File: src/rtl/mem_wb_skid_register_if.sv
// MEM/WB stage handshake bundle: upstream payload in, writeback head out.
// slave = stage view, master = producer/consumer view.
interface mem_wb_skid_register_if #(
  parameter int ADDR_W = 64,
  parameter int DATA_W = 32,
  parameter int REG_W  = 5,
  parameter int CNT_W  = 32
);
  logic              in_valid;
  logic              in_ready;
  logic [ADDR_W-1:0] in_address;
  logic [DATA_W-1:0] in_value;
  logic [REG_W-1:0]  in_rd;
  logic              in_mem_to_reg;
  logic              in_reg_write;
  logic              out_valid;
  logic              out_ready;
  logic [ADDR_W-1:0] out_address;
  logic [DATA_W-1:0] out_value;
  logic [REG_W-1:0]  out_rd;
  logic              out_mem_to_reg;
  logic              out_reg_write;
  logic [DATA_W-1:0] out_wb_data;
  logic [CNT_W-1:0]  retired_count;

  modport slave (
    input  in_valid, in_address, in_value, in_rd,
    input  in_mem_to_reg, in_reg_write, out_ready,
    output in_ready, out_valid, out_address, out_value,
    output out_rd, out_mem_to_reg, out_reg_write,
    output out_wb_data, retired_count
  );

  modport master (
    output in_valid, in_address, in_value, in_rd,
    output in_mem_to_reg, in_reg_write, out_ready,
    input  in_ready, out_valid, out_address, out_value,
    input  out_rd, out_mem_to_reg, out_reg_write,
    input  out_wb_data, retired_count
  );
endinterface

File: src/rtl/mem_wb_skid_register.sv
// MEM/WB pipeline stage with 2-entry skid buffer, flush, wb-data select,
// x0 write suppression and retired counter. Ports: clk, rst_n, flush, bus.
module mem_wb_skid_register #(
  parameter int ADDR_W      = 64,
  parameter int DATA_W      = 32,
  parameter int REG_W       = 5,
  parameter int SUPPRESS_X0 = 1,
  parameter int CNT_W       = 32
) (
  input  logic clk,
  input  logic rst_n,
  input  logic flush,
  mem_wb_skid_register_if.slave bus
);

  typedef enum logic [1:0] {
    S_EMPTY = 2'd0,
    S_ONE   = 2'd1,
    S_FULL  = 2'd2
  } state_t;

  typedef struct packed {
    logic [ADDR_W-1:0] address;
    logic [DATA_W-1:0] value;
    logic [REG_W-1:0]  rd;
    logic              mem_to_reg;
    logic              reg_write;
  } payload_t;

  state_t           r_state;
  state_t           w_state_nxt;
  payload_t         r_main;
  payload_t         r_skid;
  payload_t         w_main_nxt;
  payload_t         w_skid_nxt;
  payload_t         w_in;
  logic [CNT_W-1:0] r_count;
  logic             w_valid;
  logic             w_ready;
  logic             w_accept;
  logic             w_drain;
  logic             w_x0;
  logic [DATA_W-1:0] w_wb_sel;

  assign w_in = '{
    address:    bus.in_address,
    value:      bus.in_value,
    rd:         bus.in_rd,
    mem_to_reg: bus.in_mem_to_reg,
    reg_write:  bus.in_reg_write
  };

  // Both handshake flags come from registered state only.
  assign w_valid  = (r_state != S_EMPTY);
  assign w_ready  = (r_state != S_FULL);
  assign w_accept = bus.in_valid & w_ready;
  assign w_drain  = w_valid & bus.out_ready;

  always_comb begin
    w_state_nxt = r_state;
    w_main_nxt  = r_main;
    w_skid_nxt  = r_skid;
    unique case (1'b1)
      (r_state == S_EMPTY): begin
        if (w_accept) begin
          w_state_nxt = S_ONE;
          w_main_nxt  = w_in;
        end
      end
      (r_state == S_ONE): begin
        if (w_accept && w_drain) begin
          w_main_nxt = w_in;
        end else if (w_accept) begin
          w_state_nxt = S_FULL;
          w_skid_nxt  = w_in;
        end else if (w_drain) begin
          w_state_nxt = S_EMPTY;
        end
      end
      (r_state == S_FULL): begin
        if (w_drain) begin
          w_state_nxt = S_ONE;
          w_main_nxt  = r_skid;
        end
      end
      default: w_state_nxt = S_EMPTY;
    endcase
    // Payloads may go stale here; only the state says what is valid.
    if (flush) w_state_nxt = S_EMPTY;
  end

  always_ff @(posedge clk or negedge rst_n) begin
    if (!rst_n) begin
      r_state <= S_EMPTY;
      r_main  <= '0;
      r_skid  <= '0;
    end else begin
      r_state <= w_state_nxt;
      r_main  <= w_main_nxt;
      r_skid  <= w_skid_nxt;
    end
  end

  // A drain in a flush cycle was still consumed by writeback.
  always_ff @(posedge clk or negedge rst_n) begin
    if (!rst_n) begin
      r_count <= '0;
    end else if (w_drain) begin
      r_count <= r_count + CNT_W'(1);
    end
  end

  assign w_x0     = (SUPPRESS_X0 != 0) && (r_main.rd == '0);
  assign w_wb_sel = r_main.mem_to_reg ? r_main.value
                                      : r_main.address[DATA_W-1:0];

  assign bus.in_ready       = w_ready;
  assign bus.out_valid      = w_valid;
  assign bus.out_address    = r_main.address;
  assign bus.out_value      = r_main.value;
  assign bus.out_rd         = r_main.rd;
  assign bus.out_mem_to_reg = r_main.mem_to_reg;
  assign bus.out_reg_write  = w_valid & r_main.reg_write & ~w_x0;
  assign bus.out_wb_data    = w_valid ? w_wb_sel : '0;
  assign bus.retired_count  = r_count;

endmodule

File: src/flat_wrapper.sv
// flat-port wrapper written by rule: the top's interface ports become plain ports
module mem_wb_skid_register_flat 
#(
  parameter int ADDR_W      = 64,
  parameter int DATA_W      = 32,
  parameter int REG_W       = 5,
  parameter int SUPPRESS_X0 = 1,
  parameter int CNT_W       = 32
)
  (clk, rst_n, flush, bus_in_valid, bus_in_address, bus_in_value, bus_in_rd, bus_in_mem_to_reg, bus_in_reg_write, bus_out_ready, bus_in_ready, bus_out_valid, bus_out_address, bus_out_value, bus_out_rd, bus_out_mem_to_reg, bus_out_reg_write, bus_out_wb_data, bus_retired_count);
  mem_wb_skid_register_if #(.ADDR_W(ADDR_W), .DATA_W(DATA_W), .REG_W(REG_W), .CNT_W(CNT_W)) bus_i ();
  input  logic clk;
  input  logic rst_n;
  input  logic flush;
  input wire logic [$bits(bus_i.in_valid)-1:0] bus_in_valid;
  input wire logic [$bits(bus_i.in_address)-1:0] bus_in_address;
  input wire logic [$bits(bus_i.in_value)-1:0] bus_in_value;
  input wire logic [$bits(bus_i.in_rd)-1:0] bus_in_rd;
  input wire logic [$bits(bus_i.in_mem_to_reg)-1:0] bus_in_mem_to_reg;
  input wire logic [$bits(bus_i.in_reg_write)-1:0] bus_in_reg_write;
  input wire logic [$bits(bus_i.out_ready)-1:0] bus_out_ready;
  output wire logic [$bits(bus_i.in_ready)-1:0] bus_in_ready;
  output wire logic [$bits(bus_i.out_valid)-1:0] bus_out_valid;
  output wire logic [$bits(bus_i.out_address)-1:0] bus_out_address;
  output wire logic [$bits(bus_i.out_value)-1:0] bus_out_value;
  output wire logic [$bits(bus_i.out_rd)-1:0] bus_out_rd;
  output wire logic [$bits(bus_i.out_mem_to_reg)-1:0] bus_out_mem_to_reg;
  output wire logic [$bits(bus_i.out_reg_write)-1:0] bus_out_reg_write;
  output wire logic [$bits(bus_i.out_wb_data)-1:0] bus_out_wb_data;
  output wire logic [$bits(bus_i.retired_count)-1:0] bus_retired_count;
  assign bus_i.in_valid = bus_in_valid;
  assign bus_i.in_address = bus_in_address;
  assign bus_i.in_value = bus_in_value;
  assign bus_i.in_rd = bus_in_rd;
  assign bus_i.in_mem_to_reg = bus_in_mem_to_reg;
  assign bus_i.in_reg_write = bus_in_reg_write;
  assign bus_i.out_ready = bus_out_ready;
  assign bus_in_ready = bus_i.in_ready;
  assign bus_out_valid = bus_i.out_valid;
  assign bus_out_address = bus_i.out_address;
  assign bus_out_value = bus_i.out_value;
  assign bus_out_rd = bus_i.out_rd;
  assign bus_out_mem_to_reg = bus_i.out_mem_to_reg;
  assign bus_out_reg_write = bus_i.out_reg_write;
  assign bus_out_wb_data = bus_i.out_wb_data;
  assign bus_retired_count = bus_i.retired_count;
  mem_wb_skid_register #(.ADDR_W(ADDR_W), .DATA_W(DATA_W), .REG_W(REG_W), .SUPPRESS_X0(SUPPRESS_X0), .CNT_W(CNT_W)) u_core (.clk(clk), .rst_n(rst_n), .flush(flush), .bus(bus_i));
endmodule
File: config.mk
export PLATFORM = ihp-sg13g2
export DESIGN_NAME = mem_wb_skid_register_flat
export DESIGN_NICKNAME = d
export VERILOG_FILES = /design/src/rtl/mem_wb_skid_register_if.sv /design/src/rtl/mem_wb_skid_register.sv /design/src/flat_wrapper.sv
export SDC_FILE = /design/constraint.sdc
export NUM_CORES = 1
export LEC_CHECK = 0
export ABC_CLOCK_PERIOD_IN_PS = 1980
export CAP_MARGIN = 25
export CORE_AREA = 18 18 233 236
export DETAILED_ROUTE_END_ITERATION = 10
export DIE_AREA = 0 0 251 254
export DONT_BUFFER_PORTS = 1
export PLACE_DENSITY = 0.67
export SLEW_MARGIN = 20
export SYNTH_ARGS = -nofsm -noshare
export SYNTH_HDL_FRONTEND = slang
export SYNTH_SLANG_ARGS = --single-unit
File: constraint.sdc
create_clock -name clk -period 1.98 [get_ports clk]
set_input_delay 0.198 -clock clk [delete_from_list [all_inputs] [get_ports clk]]
set_output_delay 0.198 -clock clk [all_outputs]
set_load 0.02 [all_outputs]
After elaboration in Yosys (flattened, before gate mapping):

Cells that the tools add are included.

* equality and inequality tests: 10
* reductions and logical operators: 8
* bitwise operators: 6
* add/sub/neg operators: 1
* mux-type cells: 13

Operators by type and width (number)
* $mux 103: 3
* $pmux 103 s3: 1
* $mux 32: 2
* $add 32x1->32 const B: 1
* $mux 2: 6
* $reduce_and 4->1: 2
* $ne 3x2->1 const B: 2
* $pmux 2 s3: 1
* $logic_not 5->1: 1
* $and 1x1->1: 4
* $ne 2x1->1 const B: 2
* $ne 2x2->1 const B: 2
* $ne 4x2->1 const B: 1
* $ne 3x3->1 const B: 1
* $reduce_and 3->1: 1
* $reduce_bool 3->1: 1
* $eq 2x1->1 const B: 1
* $eq 2x2->1 const B: 1
* $logic_not 2->1: 1
* $not 1->1: 2
* $reduce_bool 2->1: 1
* $logic_and 1x1->1: 1

* output and inout port bits: 169
* bits in registers: 240
* input port bits: 108
* word-level logic and storage cells: 50

Logic depth before layout (Yosys ltp):

Gate-level depths: netlist of the first run.

* depth after elaboration: 7
* gate-level depth with buffers: 8
* mapped depth without buffers: 6

Worst setup path after synthesis of the first run:

No wires, ideal clock.

* path kind: flip-flop to flip-flop
* start point: reg u_core.r_count[9] (netlist: u_core.bus.retired_count[9])
* end point: reg u_core.r_count[29] (netlist: u_core.bus.retired_count[29])
* cell stages (with the launch flop): 7
* clock period less this slack: 1282 ps
* required time: 1855 ps
* library setup time: 125 ps
* arrival: 1157 ps
* path buffers: 1
* slack: 698 ps
* path through: dfrbpq_1 > and4_1 > nand3_1 > buf_4 > nor4_2 > nand4_1 > xnor2_1

* word-level cells in the longest chain between the ends: 1

Ends and longest elaborated chain
* start: declaration: line mem_wb_skid_register.sv:37 `logic [CNT_W-1:0] r_count;`
* start signal: assignment: line mem_wb_skid_register.sv:109 `r_count <= r_count + CNT_W'(1);`
* $add 32x1->32: line mem_wb_skid_register.sv:109

Every way passes these cells.
A chain may end at the register's enable or synchronous reset.

Worst setup path in the final report of the first run:

* start point: reg u_core.r_state[1]
* end point: out bus_out_wb_data[29]

* word-level cells in the longest chain between the ends: 2

Ends and longest elaborated chain
* start: declaration: line mem_wb_skid_register.sv:30 `state_t r_state;`
* start signal: assignment: line mem_wb_skid_register.sv:98 `r_state <= w_state_nxt;`
* $reduce_bool 2->1: line mem_wb_skid_register.sv:54 `assign w_valid = (r_state != S_EMPTY);`
* $mux 32: line mem_wb_skid_register.sv:124 `assign bus.out_wb_data = w_valid ? w_wb_sel : '0;`
* end: declaration: line flat_wrapper.sv:29 `output wire logic [$bits(bus_i.out_wb_data)-1:0] bus_out_wb_data;`

Every way passes these cells.

==> results of run 1 <==
## cell families (layout without fill, tap and decap cells)
logic type	after synthesis	after routing	share of synthesized area [%]
AO/OA/AOI/OAI	244	244	10.8
buffers and inverters	181	192	6.74
XOR/XNOR	32	32	2.26
flip-flops	240	240	57.3
AND/OR/NAND/NOR	331	331	13.7
multiplexers	104	104	9.19
## worst paths after layout
| path | startpoint | cells past startpoint | endpoint |
|---|---|---|---|
| worst max-delay path | u_core.r_state[1] | 4 | bus_out_wb_data[29] |
| worst min-delay path | rst_n | 0 | u_core.bus.out_address[56] |
| worst min register to register | u_core.r_main[0] | 2 | u_core.r_main[0] |
| min in group clk | bus_in_address[4] | 1 | u_core.r_skid[43] |
| worst max register to register | u_core.bus.retired_count[9] | 5 | u_core.bus.retired_count[29] |
| max in group asynchronous | rst_n | 0 | u_core.bus.out_address[15] |
## through the flow
step | instance area (um2) | power, mW
after floorplan | 20500 | 9.09
after global placement | 20100 | 9.31
after detailed placement | 20100 | 9.36
after CTS | 21700 | 13.4
after global routing | 22300 | 13.9
final | 22300 | 13.4
## what timing repair did
action,CTS,global route
setup endpoints to repair,0,0
hold buffers,2,31
hold endpoints to repair,2,31
## final cells by class
cell class,instances,area [um2],area share [%]
sequential,240,11800,52.8
multi-input combinational,711,7380,33.2
clock buffer,41,1660,7.48
timing repair buffer,145,1410,6.35
inverter,6,38.1,0.171
## power groups by stage
stage | Sequential, mW | Clock [mW] | Combinational, mW
after global routing | 8.42 | 4.30 | 1.13
after floorplan | 8.03 | 0 | 1.07
after global placement | 8.37 | 0 | 0.938
final | 8.33 | 4.09 | 1.01
after CTS | 8.35 | 4.12 | 0.976
after detailed placement | 8.38 | 0 | 0.973
## layer usage
layer	vias up	GRT usage, %	wire length (um)
Metal3	128	13.3	18700
Metal4	0	0.0402	637
Metal2	3621	19.9	21800
Metal1	3915	-	-
Metal5	-	0	0
## Yosys cell counts, drive strengths merged
| cell | n |
|---|---|
| xor2 | 8 |
| nor2 | 8 |
| dfrbpq | 240 |
| nand4 | 8 |
| buf | 175 |
| nand2b | 35 |
| a21oi | 138 |
| nand2 | 147 |
| and2 | 102 |
| and4 | 3 |
| xnor2 | 24 |
| or3 | 1 |
| nor3 | 3 |
| o21ai | 105 |
| a22oi | 1 |
| or2 | 1 |
| nand3 | 13 |
| inv | 6 |
| mux2 | 104 |
| nor2b | 5 |
| nor4 | 5 |
## critical path, delay by kind of cell, from the launching register on
| family | cells | cell delay [ns] |
|---|---|---|
| AOI/OAI and AO/OA | 1 | 0.15 |
| buffers and inverters | 2 | 0.48 |
| DFF | 1 | 0.22 |
| and+or+nand+nor | 1 | 0.21 |
==> impl_results.md, run 1 <==
* Result of the run: finished clean
* Post-synthesis cell type with the largest combined area: dfrbpq_1
* Critical-path cell with the highest stage delay: buf_1
* Horizontal die dimension at between 200 and 300 um
* Max FFs per register at 103
* Internal power component at about 11 mW
* Fraction of layout cells with a size suffix above 1 at between 5 and 6%
* Inst Count DP at 1069
* Dominant cells by area after synthesis: dfrbpq_1 57%, mux2_1 9.2%, a21oi_1 6.1%, buf_1 5.5%, nand2_1 5.2%
* Type of destination of the critical path: primary output
* Overall routed net length at 41100 um
* TritonCTS clock tree: built
* Number of global-route vias before repair at about 7800
* Ys Warns at 1
* Cell Chain, Critical Path: nor2_2 > buf_1 > buf_1 > a21oi_1
* Unrepaired setup endpoints after global routing: false
* Worst-path maximum fanout at 8
* Post-layout worst setup margin at 0.424 ns
* Critical path start-end classification: flop to primary output
* Maximum number of pins on one net before global-route repair at 241
* Total gr overflow at 0
* Register containing the most flip-flops in the final layout: u_core.r_skid
* Place WS at 0.500 ns
* Fin nets at 1251
* Count of instances resized after the clock tree is built at 0
* Endpoint arrival time on the critical path at ~1.4 ns
* Part of the total power dissipated in sequential elements at 62.1%
* Die extent in y at 254 um
* Post-route non-filler standard cell count at 1143
* Residual DRC at 0
* # Max-Cap Violations at 0
* Max VDD drop at ~10000 uV
* Most repeated library cell on the critical path: buf_1
* Post-Synthesis Mean Instance Area at 18.1 um2
* Average via count per standard cell at 6.71
* CTS H-tree depth at 3
* Power dissipated by switching net loads at 2.48 mW
* Worst-margin pin slew at 0.329 ns
* Pwr dens at 603 nW/um2
* Critical Path Max Stage Delay at 0.27 ns
* Clk_skew at 0.00810 ns
* Worst reg2reg setup slack at 0.47 ns
* Setup Viol. Count Final at 0
* Sequential share of the synthesized area at 57.3%
* Top-area cell type share of the netlist area at 57.3%
* Worst max-slew margin expressed relative to the limit at between 80% and 90%
* Tot GR Track Use at about 8.2%
* Initial antenna violation count at 0
* Sum of negative setup slack at 0 ns
* Per-cell routed wire length at 36.0 um
* DRC violation total after the first TritonRoute iteration at around 450
* Commonest non-fill, non-tap cells in the layout: 240 x dfrbpq_1, 147 x nand2_1, 138 x a21oi_1, 105 x o21ai_1, 104 x mux2_1
* Share of the core filled with cells at 48.1%
* Most common cell after layout, fill and taps aside: dfrbpq_1
* Hold WS at 0.0316 ns
* Router iterations before antenna repair at 4
* Number of core rows at 57
* Overall die area at 63800 um2
* Final period demand of the worst path at 1.56 ns
* Number of max-fanout violations in the final report at 0
* Fill cells at 2546
* Number of nets in the synthesized netlist at 1240
* Number of unique standard cell types used by synthesis at 27
* Global-route wire length before repair at 59800 um
* Required @ worst endpoint at 1.78 ns
* Proportion of total power due to net switching at 18.5%
* Buffer cell driving the clock tree root: buf_8
* Well-tap cell count at 0
* Final number of hold-violating endpoints at 0
* Vias post-DR at 7664
* Classification of the worst-slack hold path: primary input to async pin
* Count of final max-slew check failures at 0
* Area of the core at 46200 um2
* Clock slew seen by the registers of the worst setup and hold paths at 0.02 ns
* Synthesized instance count at between 1000 and 1500
* CP startpoint kind: flop
* Flops & latches, synth at 240
* Count of antenna diodes in the layout at 0
* Maximum number of buffers from clock root to sink at 3
* Setup repair bufs after CTS at 0
* Quantity of I/O buffers inserted on ports at 0
* Cell leakage power at 1660 nW
* Final critical-path share of the clock period at 78.6%
* Starting density of the core at 44.4%
* Combinational share of power at 7.5%
* HPWL after DPL at 30300 um
* Antenna viol nets, final at 0
* Number of buffers created by CTS at 39
* Clock sinks at 240
* Synthesized cell area at 20500 um2
* Insertion delay of the later-clocked pin in the worst-skew pair at a little under 0.3 ns
* Area grow syn2layout at 8.44%
* Clk pwr share at 30.4%
* Highest clock rate at 643 MHz
* Number of primary I/O pins at 277
* Weighted congestion at the end of routability-driven global placement at roughly 0.53
Note: power is estimated with default switching activity, not from simulation.
==> inputs of run 2 (changes only) <==
--- a/config.mk
+++ b/config.mk
@@ -5,13 +5,14 @@
 export SDC_FILE = /design/constraint.sdc
 export NUM_CORES = 1
 export LEC_CHECK = 0
-export ABC_CLOCK_PERIOD_IN_PS = 1980
+export ABC_AREA = 1
+export ABC_CLOCK_PERIOD_IN_PS = 1340
 export CAP_MARGIN = 25
-export CORE_AREA = 18 18 233 236
+export CORE_AREA = 18 18 234 237
 export DETAILED_ROUTE_END_ITERATION = 10
-export DIE_AREA = 0 0 251 254
+export DIE_AREA = 0 0 252 255
 export DONT_BUFFER_PORTS = 1
-export PLACE_DENSITY = 0.67
+export PLACE_DENSITY = 0.69
 export SLEW_MARGIN = 20
 export SYNTH_ARGS = -nofsm -noshare
 export SYNTH_HDL_FRONTEND = slang
==> constraint.sdc (replaced) <==
create_clock -name clk -period 1.34 [get_ports clk]
set_input_delay 0.134 -clock clk [delete_from_list [all_inputs] [get_ports clk]]
set_output_delay 0.134 -clock clk [all_outputs]
set_load 0.02 [all_outputs]
==> run 2 against run 1 <==
Compared with the run above:
- the run now ends with hold timing, setup timing unresolved
- clock-buffer cell count unchanged
- clock skew is essentially flat
- design area rose by 15%
- cell count rose by 40%
- worst hold slack worse by 0.042 ns
- first-iteration DRC count is 23% higher
- die area increased by 0.79%
- register-to-register slack worse by 0.87 ns
- largest power group unchanged
==> impl_results.md, run 2 <==
* Tot GR Track Use at 8.98% (was 8.16%)
* Area grow syn2layout at 22.9% (was 8.44%)
* Number of unique standard cell types used by synthesis at 22 (was 27)
* Max VDD drop at 15200 uV (was 10300 uV)
* Most repeated library cell on the critical path: nor3_2 (was buf_1)
* Cell Chain, Critical Path: nand2_2 > nor2b_2 > nand3_1 > nor3_2 > nand4_1 > nor3_2 > nand4_1 > nor3_2 > nand3_1 > buf_4 > nor2_2 > buf_1 > a21oi_2 > nor2_1 (was nor2_2 > buf_1 > buf_1 > a21oi_1)
* Router iterations before antenna repair at 5 (was 4)
* Insertion delay of the later-clocked pin in the worst-skew pair at 0.29 ns (about the same)
* Result of the run: finished, violations left (was finished clean)
* Area of the core at 46400 um2 (was 46200 um2)
* Classification of the worst-slack hold path: primary input to async pin (unchanged)
* TritonCTS clock tree: built (unchanged)
* Final number of hold-violating endpoints at 2 (was 0)
* Ys Warns at 1 (unchanged)
* Average via count per standard cell at 6.02 (was 6.71)
* CTS H-tree depth at 3 (unchanged)
* Critical-path cell with the highest stage delay: dfrbpq_2 (was buf_1)
* Routed length on Metal4 at 1560 um (was 637 um)
* Dominant cells by area after synthesis: dfrbpq_1 57%, a21oi_1 10%, nor2_1 9.5%, buf_1 6.4%, inv_1 4.2% (was dfrbpq_1 57%, mux2_1 9.2%, a21oi_1 6.1%, buf_1 5.5%, nand2_1 5.2%)
* Worst max-slew margin expressed relative to the limit at 74.0% (was 86.9%)
* Post-route non-filler standard cell count at 1599 (was 1143)
* Number of nets in the synthesized netlist at 1476 (was 1240)
* Post-synthesis cell type with the largest combined area: dfrbpq_1 (unchanged)
* Placed Instance Area at 21500 um2 (was 20100 um2)
* Register containing the most flip-flops in the final layout: u_core.r_skid (unchanged)
* Flops & latches, synth at 240 (unchanged)
* Well-tap cell count at 0 (unchanged)
* Horizontal die dimension at 252 um (was 251 um)
* Max FFs per register at 103 (unchanged)
* Cell leakage power at 1510 nW (was 1660 nW)
* Antenna viol nets, final at 0 (unchanged)
* Required @ worst endpoint at 1.50 ns (was 1.78 ns)
* Metal3 WL post-DR at 19900 um (was 18700 um)
* Highest metal used: Metal4 (unchanged)
* Overall routed net length at 45000 um (was 41100 um)
* Clock slew seen by the registers of the worst setup and hold paths at 0.02 ns (about the same)
* Hold WS at -0.0102 ns (was 0.0316 ns)
* Clock sinks at 240 (unchanged)
* Number of buffers created by CTS at 39 (unchanged)
* Highest clock rate at 574 MHz
* CP startpoint kind: flop (unchanged)
* Unrepaired setup endpoints after global routing: true (was false)
* Routed Metal2 length at 23500 um (was 21800 um)
* Post-Synthesis Mean Instance Area at 15.2 um2 (was 18.1 um2)
* Die extent in y at 255 um (was 254 um)
* Commonest non-fill, non-tap cells in the layout: 268 x nor2_1, 238 x dfrbpq_1, 237 x a21oi_1, 158 x inv_1, 154 x buf_1 (was 240 x dfrbpq_1, 147 x nand2_1, 138 x a21oi_1, 105 x o21ai_1, 104 x mux2_1)
* Pwr dens at 1100 nW/um2 (was 603 nW/um2)
* Start point of the critical path: u_core.bus.retired_count[0] (was u_core.r_state[1])
* Maximum number of pins on one net before global-route repair at 241 (unchanged)
* Critical Path Max Stage Delay at 0.19 ns (was 0.27 ns)
* Initial antenna violation count at 0 (unchanged)
* Endpoint arrival time on the critical path at 1.91 ns (was 1.36 ns)
* Quantity of I/O buffers inserted on ports at 0 (unchanged)
* Sequential share of the synthesized area at 56.6% (was 57.3%)
* Post-layout worst setup margin at -0.401 ns (was 0.424 ns)
* Clk pwr share at 21.5% (was 30.4%)
* Number of max-fanout violations in the final report at 0 (unchanged)
* Total gr overflow at 0 (unchanged)
* Worst reg2reg endpoint: u_core.bus.retired_count[27] (was u_core.bus.retired_count[29])
* Synth top cells by count: 271 x nor2_1, 240 x dfrbpq_1, 238 x a21oi_1 (was 240 x dfrbpq_1, 156 x buf_1, 147 x nand2_1)
* Synthesized cell area at 20800 um2 (was 20500 um2)
* Count of cells along the worst register-to-register path at 14 (was 5)
* Number of primary I/O pins at 277 (unchanged)
* Top-area cell type share of the netlist area at 56.6% (was 57.3%)
* Design Power at 28.2 mW (was 13.4 mW)
* Critical path start-end classification: flop to flop (was flop to primary output)
* Maximum number of buffers from clock root to sink at 3 (unchanged)
* Combinational share of power at 22.6% (was 7.5%)
* Worst reg2reg setup slack at -0.40 ns (was 0.47 ns)
* Synthesized instance count at 1368 (was 1132)
* Type of destination of the critical path: flop (was primary output)
* Violations in the final reports: hold timing, setup timing
* Power dissipated by switching net loads at 7.79 mW (was 2.48 mW)
* Worst-margin pin slew at 0.652 ns (was 0.329 ns)
* Most common cell after layout, fill and taps aside: nor2_1 (was dfrbpq_1)
* Residual DRC at 0 (unchanged)
* Place WS at -0.404 ns (was 0.500 ns)
* Vias post-DR at 9626 (was 7664)
* Most used standard cell by instance count after synthesis: nor2_1 (was dfrbpq_1)
* Inst Count DP at 1429 (was 1069)
* Number of global-route vias before repair at 9618 (was 7791)
* Worst-path maximum fanout at 3 (was 8)
* Overall die area at 64300 um2 (was 63800 um2)
* Count of antenna diodes in the layout at 0 (unchanged)
* Fin nets at 1707 (was 1251)
* Global-route wire length before repair at 68100 um (was 59800 um)
* Reg2Reg Launch Point: u_core.bus.retired_count[0] (was u_core.bus.retired_count[9])
* Final period demand of the worst path at roughly 1.7 ns
* Starting density of the core at 44.7% (was 44.4%)
* Fraction of layout cells with a size suffix above 1 at 11.1% (was 5.25%)
* Most used flip-flop cell after synthesis: dfrbpq_1 (unchanged)
* Final critical-path share of the clock period at 130%
* Weighted congestion at the end of routability-driven global placement at 0.560 (was 0.530)
* Number of core rows at 57 (unchanged)
* Part of the total power dissipated in sequential elements at 55.9% (was 62.1%)
* Setup Viol. Count Final at 13 (was 0)
* Internal power component at 20.4 mW (was 10.9 mW)
* Proportion of total power due to net switching at 27.7% (was 18.5%)
* Cell area after layout at 25500 um2 (was 22300 um2)
* Per-cell routed wire length at 28.1 um (was 36.0 um)
* Buffer cell driving the clock tree root: buf_8 (unchanged)
* DRC violation total after the first TritonRoute iteration at 554 (was 451)
* Clk_skew at 0.00764 ns (was 0.00810 ns)
* Count of final max-slew check failures at 0 (unchanged)
* # Max-Cap Violations at 0 (unchanged)
* HPWL after DPL at 32900 um (was 30300 um)
[run 2: cell types whose count changed after synthesis, sizes merged, moves of 52 or more]
cell,previous run,this run
nand2,147,95
and2,102,0
inv,6,161
mux2,104,0
a21oi,138,238
nor2,8,274
[run 2: per-stage QoR]
stage / TNS [ns] / util (%) / hold slack (ns)
floorplan: -5.43 / - / 0.231
global placement: -1.81 / 46.3 / 0.250
global route: -7.01 / 55.0 / 0.00574
CTS: -3.13 / 54.4 / 0.00875
finish: -3.06 / 55.0 / -0.0102
detailed placement: -2.76 / 46.3 / 0.252
[run 2: what timing repair did]
item                                    4_1_cts  5_1_grt
pin swaps                                    23        8
gates resized for setup                      50       46
endpoints found under the hold margin       165        4
endpoints found under the setup margin       64      123
hold buffers                                105        1
gates cloned                                  0        0
setup buffers                                32       15
[run 2: critical path: cells and delay by family (launching register included)]
kind | cells | cell delay, ns
flip-flops | 1 | 0.19
buffers and inverters | 2 | 0.20
AO/OA/AOI/OAI | 1 | 0.06
AND/OR/NAND/NOR | 11 | 1.16
[run 2: worst max path at each step]
stage / endpoint / slack (ns)
2_1_floorplan: u_core.bus.retired_count[29] / -0.75
3_3_place_gp: u_core.bus.retired_count[29] / -0.34
3_5_place_dp: u_core.bus.retired_count[26] / -0.40
4_1_cts: u_core.bus.retired_count[26] / -0.32
5_1_grt: u_core.bus.retired_count[27] / -0.49
6_report: u_core.bus.retired_count[27] / -0.40
[run 2: power by group through the flow]
stage	registers (mW)	logic, mW	clock network [mW]
after floorplan	14.4	5.04	0
after global placement	15.8	5.46	0
after detailed placement	15.8	5.63	0
after CTS	15.8	6.17	6.12
after global routing	16.0	7.13	6.39
final	15.7	6.38	6.05
[run 2: final cells by class]
cell class / instances / area [um2]
Timing Repair Buffer: 375 / 4400
Clock buffer: 41 / 1660
Inverter: 161 / 889
Multi-Input combinational cell: 782 / 6820
Sequential cell: 240 / 11800
Fill cell: 2448 / 20900
[run 2: cells by family (layout without fill, tap and decap cells)]
| logic type | Yosys count | count (layout) | synth area share (%) |
|---|---|---|---|
| buffers and inverters | 346 | 577 | 10.8 |
| AO/OA/AOI/OAI | 357 | 357 | 16.5 |
| XOR/XNOR | 19 | 19 | 1.33 |
| AND/OR/NAND/NOR | 406 | 406 | 14.7 |
| flip-flops | 240 | 240 | 56.6 |
[run 2: metal layers]
layer   track usage (%)  vias to the layer above
Metal5                0                        -
Metal4            0.163                        0
Metal3             14.4                      235
Metal2             22.2                     4405
Metal1                -                     4986
==> inputs of run 3 (changes only) <==
--- a/config.mk
+++ b/config.mk
@@ -8,11 +8,11 @@
 export ABC_AREA = 1
 export ABC_CLOCK_PERIOD_IN_PS = 1340
 export CAP_MARGIN = 25
-export CORE_AREA = 18 18 234 237
+export CORE_AREA = 25 25 219 222
 export DETAILED_ROUTE_END_ITERATION = 10
-export DIE_AREA = 0 0 252 255
+export DIE_AREA = 0 0 244 247
 export DONT_BUFFER_PORTS = 1
-export PLACE_DENSITY = 0.69
+export PLACE_DENSITY = 0.82
 export SLEW_MARGIN = 20
 export SYNTH_ARGS = -nofsm -noshare
 export SYNTH_HDL_FRONTEND = slang
==> run 3 against run 2 <==
Compared with the run above:
- die area shrank 6.2%
- the flow finishes with violations (hold timing, fanout limit, setup timing)
- via count grew 9.6%
- worst hold slack worse by 0.010 ns
- sequential power barely moved
- power up 3.1%
- first-iteration DRC count rose by 83%
- clock skew hardly changed
- design area grew 1.4%
- maximum frequency decreased by 2.6%
- combinational power increased by 11%
- register-to-register slack worse by 0.05 ns
- clock-buffer cell count did not move
==> impl_results.md, run 3 (synthesized netlist as in run 2, its figures left out) <==
* Clk pwr share at 20.9% (was 21.5%)
* Number of global-route vias before repair at 9682 (was 9618)
* Worst path buffer plus inverter count at 3 (was 2)
* Tot GR Track Use at 10.7% (was 8.98%)
* Horizontal die dimension at 244 um (was 252 um)
* Count of cells along the worst register-to-register path at 13 (was 14)
* Max FFs per register at 103 (unchanged)
* Highest clock rate at 559 MHz (was 574 MHz)
* Final critical-path share of the clock period at 133% (was 130%)
* Total gr overflow at 0 (unchanged)
* Well-tap cell count at 0 (unchanged)
* TritonCTS clock tree: built (unchanged)
* Count of antenna diodes in the layout at 0 (unchanged)
* Pwr dens at 1120 nW/um2 (was 1100 nW/um2)
* Classification of the worst-slack hold path: primary input to async pin (unchanged)
* Final number of hold-violating endpoints at 3 (was 2)
* DRC violation total after the first TritonRoute iteration at 1015 (was 554)
* Violations in the final reports: hold timing, fanout limit, setup timing (was hold timing, setup timing)
* Unrepaired setup endpoints after global routing: true (unchanged)
* Clock slew seen by the registers of the worst setup and hold paths at 0.02 ns (about the same)
* Placed Instance Area at 21500 um2 (unchanged)
* Proportion of total power due to net switching at 29.0% (was 27.7%)
* Worst max-slew margin expressed relative to the limit at 75.5% (was 74.0%)
* Final period demand of the worst path at 1.79 ns (was 1.74 ns)
* Fin nets at 1711 (was 1707)
* Most repeated library cell on the critical path: nor3_2 (unchanged)
* Commonest non-fill, non-tap cells in the layout: 268 x nor2_1, 236 x dfrbpq_1, 233 x a21oi_1, 157 x inv_1, 137 x buf_1 (was 268 x nor2_1, 238 x dfrbpq_1, 237 x a21oi_1, 158 x inv_1, 154 x buf_1)
* Initial antenna violation count at 0 (unchanged)
* Combinational share of power at 24.5% (was 22.6%)
* HPWL after DPL at 34300 um (was 32900 um)
* # Max-Cap Violations at 0 (unchanged)
* Fraction of layout cells with a size suffix above 1 at 12.7% (was 11.1%)
* Per-cell routed wire length at 32.9 um (was 28.1 um)
* Power dissipated by switching net loads at 8.41 mW (was 7.79 mW)
* Post-layout worst setup margin at -0.448 ns (was -0.401 ns)
* Buffer cell driving the clock tree root: buf_8 (unchanged)
* Internal power component at 20.6 mW (was 20.4 mW)
* Number of max-fanout violations in the final report at 1 (was 0)
* Count of final max-slew check failures at 0 (unchanged)
* Cell area after layout at 25900 um2 (was 25500 um2)
* Residual DRC at 0 (unchanged)
* Vias post-DR at 10600 (was 9626)
* Required @ worst endpoint at 1.50 ns (about the same)
* Max VDD drop at 13200 uV (was 15200 uV)
* Global-route wire length before repair at 74500 um (was 68100 um)
* Highest metal used: Metal5 (was Metal4)
* CP startpoint kind: flop (unchanged)
* Overall routed net length at 52700 um (was 45000 um)
* Most common cell after layout, fill and taps aside: nor2_1 (unchanged)
* Maximum number of buffers from clock root to sink at 3 (unchanged)
* CTS H-tree depth at 3 (unchanged)
* Cell Chain, Critical Path: nand2_2 > nor2b_2 > nand3_1 > nor3_2 > nand4_1 > nor3_2 > nand4_1 > nor3_2 > nand3_1 > buf_4 > buf_1 > buf_8 > xnor2_1 (was nand2_2 > nor2b_2 > nand3_1 > nor3_2 > nand4_1 > nor3_2 > nand4_1 > nor3_2 > nand3_1 > buf_4 > nor2_2 > buf_1 > a21oi_2 > nor2_1)
* Largest delay share family, worst path: simple AND/OR/NAND/NOR gates (unchanged)
* Critical path start-end classification: flop to flop (unchanged)
* Type of destination of the critical path: flop (unchanged)
* Design Power at 29.1 mW (was 28.2 mW)
* Maximum number of pins on one net before global-route repair at 241 (unchanged)
* Die extent in y at 247 um (was 255 um)
* Cell leakage power at 966 nW (was 1510 nW)
* Endpoint arrival time on the critical path at 1.95 ns (was 1.91 ns)
* Clock sinks at 240 (unchanged)
* Part of the total power dissipated in sequential elements at 54.7% (was 55.9%)
* Antenna viol nets, final at 0 (unchanged)
* Insertion delay of the later-clocked pin in the worst-skew pair at 0.29 ns (about the same)
* Router iterations before antenna repair at 5 (unchanged)
* Area of the core at 37300 um2 (was 46400 um2)
* Worst-path maximum fanout at 3 (unchanged)
* Overall die area at 60300 um2 (was 64300 um2)
* Metal3 WL post-DR at 21700 um (was 19900 um)
* Critical-path cell with the highest stage delay: dfrbpq_2 (unchanged)
* Area grow syn2layout at 24.6% (was 22.9%)
* Worst reg2reg endpoint: u_core.bus.retired_count[25] (was u_core.bus.retired_count[27])
* Average via count per standard cell at 6.58 (was 6.02)
* Hold WS at -0.0206 ns (was -0.0102 ns)
* Result of the run: finished, violations left (unchanged)
* Weighted congestion at the end of routability-driven global placement at 0.563 (was 0.560)
* Quantity of I/O buffers inserted on ports at 0 (unchanged)
* Register containing the most flip-flops in the final layout: u_core.r_skid (unchanged)
* Number of core rows at 51 (was 57)
* Routed Metal2 length at 27600 um (was 23500 um)
* Critical Path Max Stage Delay at 0.19 ns (about the same)
* Worst-margin pin slew at 0.614 ns (was 0.652 ns)
* Worst reg2reg setup slack at -0.45 ns (was -0.40 ns)
* Number of buffers created by CTS at 39 (unchanged)
* Number of primary I/O pins at 277 (unchanged)
* Reg2Reg Launch Point: u_core.bus.retired_count[1] (was u_core.bus.retired_count[0])
* Routed length on Metal4 at 3300 um (was 1560 um)
* Clk_skew at 0.00803 ns (was 0.00764 ns)
* Starting density of the core at 55.7% (was 44.7%)
* Setup Viol. Count Final at 24 (was 13)
## run 3: cell count changes in the layout (fill, tap and decap cells not counted), moves of 2 or more
cell	delta
a21oi_1	-4
dfrbpq_1	-2
buf_4	+6
buf_2	+8
buf_16	+6
buf_1	-17
dfrbpq_2	+2
a21oi_2	+4
## run 3: worst max-delay path by stage
stage | from | end | slack, ns | cells after the start
final | u_core.bus.retired_count[1] | u_core.bus.retired_count[25] | -0.45 | 13
after detailed placement | u_core.bus.retired_count[0] | u_core.bus.retired_count[29] | -0.42 | 13
after floorplan | u_core.r_state[1] | u_core.bus.retired_count[29] | -0.75 | 14
after global routing | u_core.bus.retired_count[2] | u_core.bus.retired_count[29] | -0.58 | 13
after global placement | u_core.bus.retired_count[0] | u_core.bus.retired_count[29] | -0.31 | 12
after CTS | u_core.r_state[1] | u_core.bus.retired_count[29] | -0.43 | 13
## run 3: repair_timing
item | 4_1_cts | 5_1_grt
gates cloned | 0 | 0
endpoints found under the setup margin | 46 | 193
pin swaps | 13 | 42
hold endpoints to repair | 159 | 9
hold buffers | 101 | 6
setup buffers | 21 | 26
gates resized for setup | 45 | 94
## run 3: through the flow
| stage | worst slack [ns] | util [%] | TNS [ns] | instances |
|---|---|---|---|---|
| 2_1_floorplan | -0.747 | - | -5.43 | 1368 |
| 3_3_place_gp | -0.315 | 57.6 | -1.56 | 1423 |
| 3_5_place_dp | -0.422 | 57.7 | -2.71 | 1427 |
| 4_1_cts | -0.427 | 67.3 | -3.84 | 1587 |
| 5_1_grt | -0.581 | 69.4 | -8.03 | 1603 |
| 6_report | -0.448 | 69.4 | -4.01 | 1603 |
## run 3: final cells by class
type,count,area [um2]
flip-flops and latches,240,11800
repair buffers,379,4720
multi-input cells,782,6830
fillers,1508,11400
inverters,161,898
clock buffers,41,1660
## run 3: power by group through the flow
| stage | logic, mW | registers [mW] | clock network [mW] |
|---|---|---|---|
| after CTS | 6.12 | 15.9 | 6.05 |
| after global routing | 7.77 | 16.1 | 6.30 |
| after detailed placement | 5.67 | 15.9 | 0 |
| after global placement | 5.39 | 15.8 | 0 |
| after floorplan | 5.04 | 14.4 | 0 |
| final | 7.11 | 15.9 | 6.06 |
## run 3: layer usage
metal | up-vias | track usage [%]
Metal4 | 8 | 0.469
Metal1 | 4984 | -
Metal5 | - | 0
Metal3 | 538 | 15.5
Metal2 | 5024 | 28.0
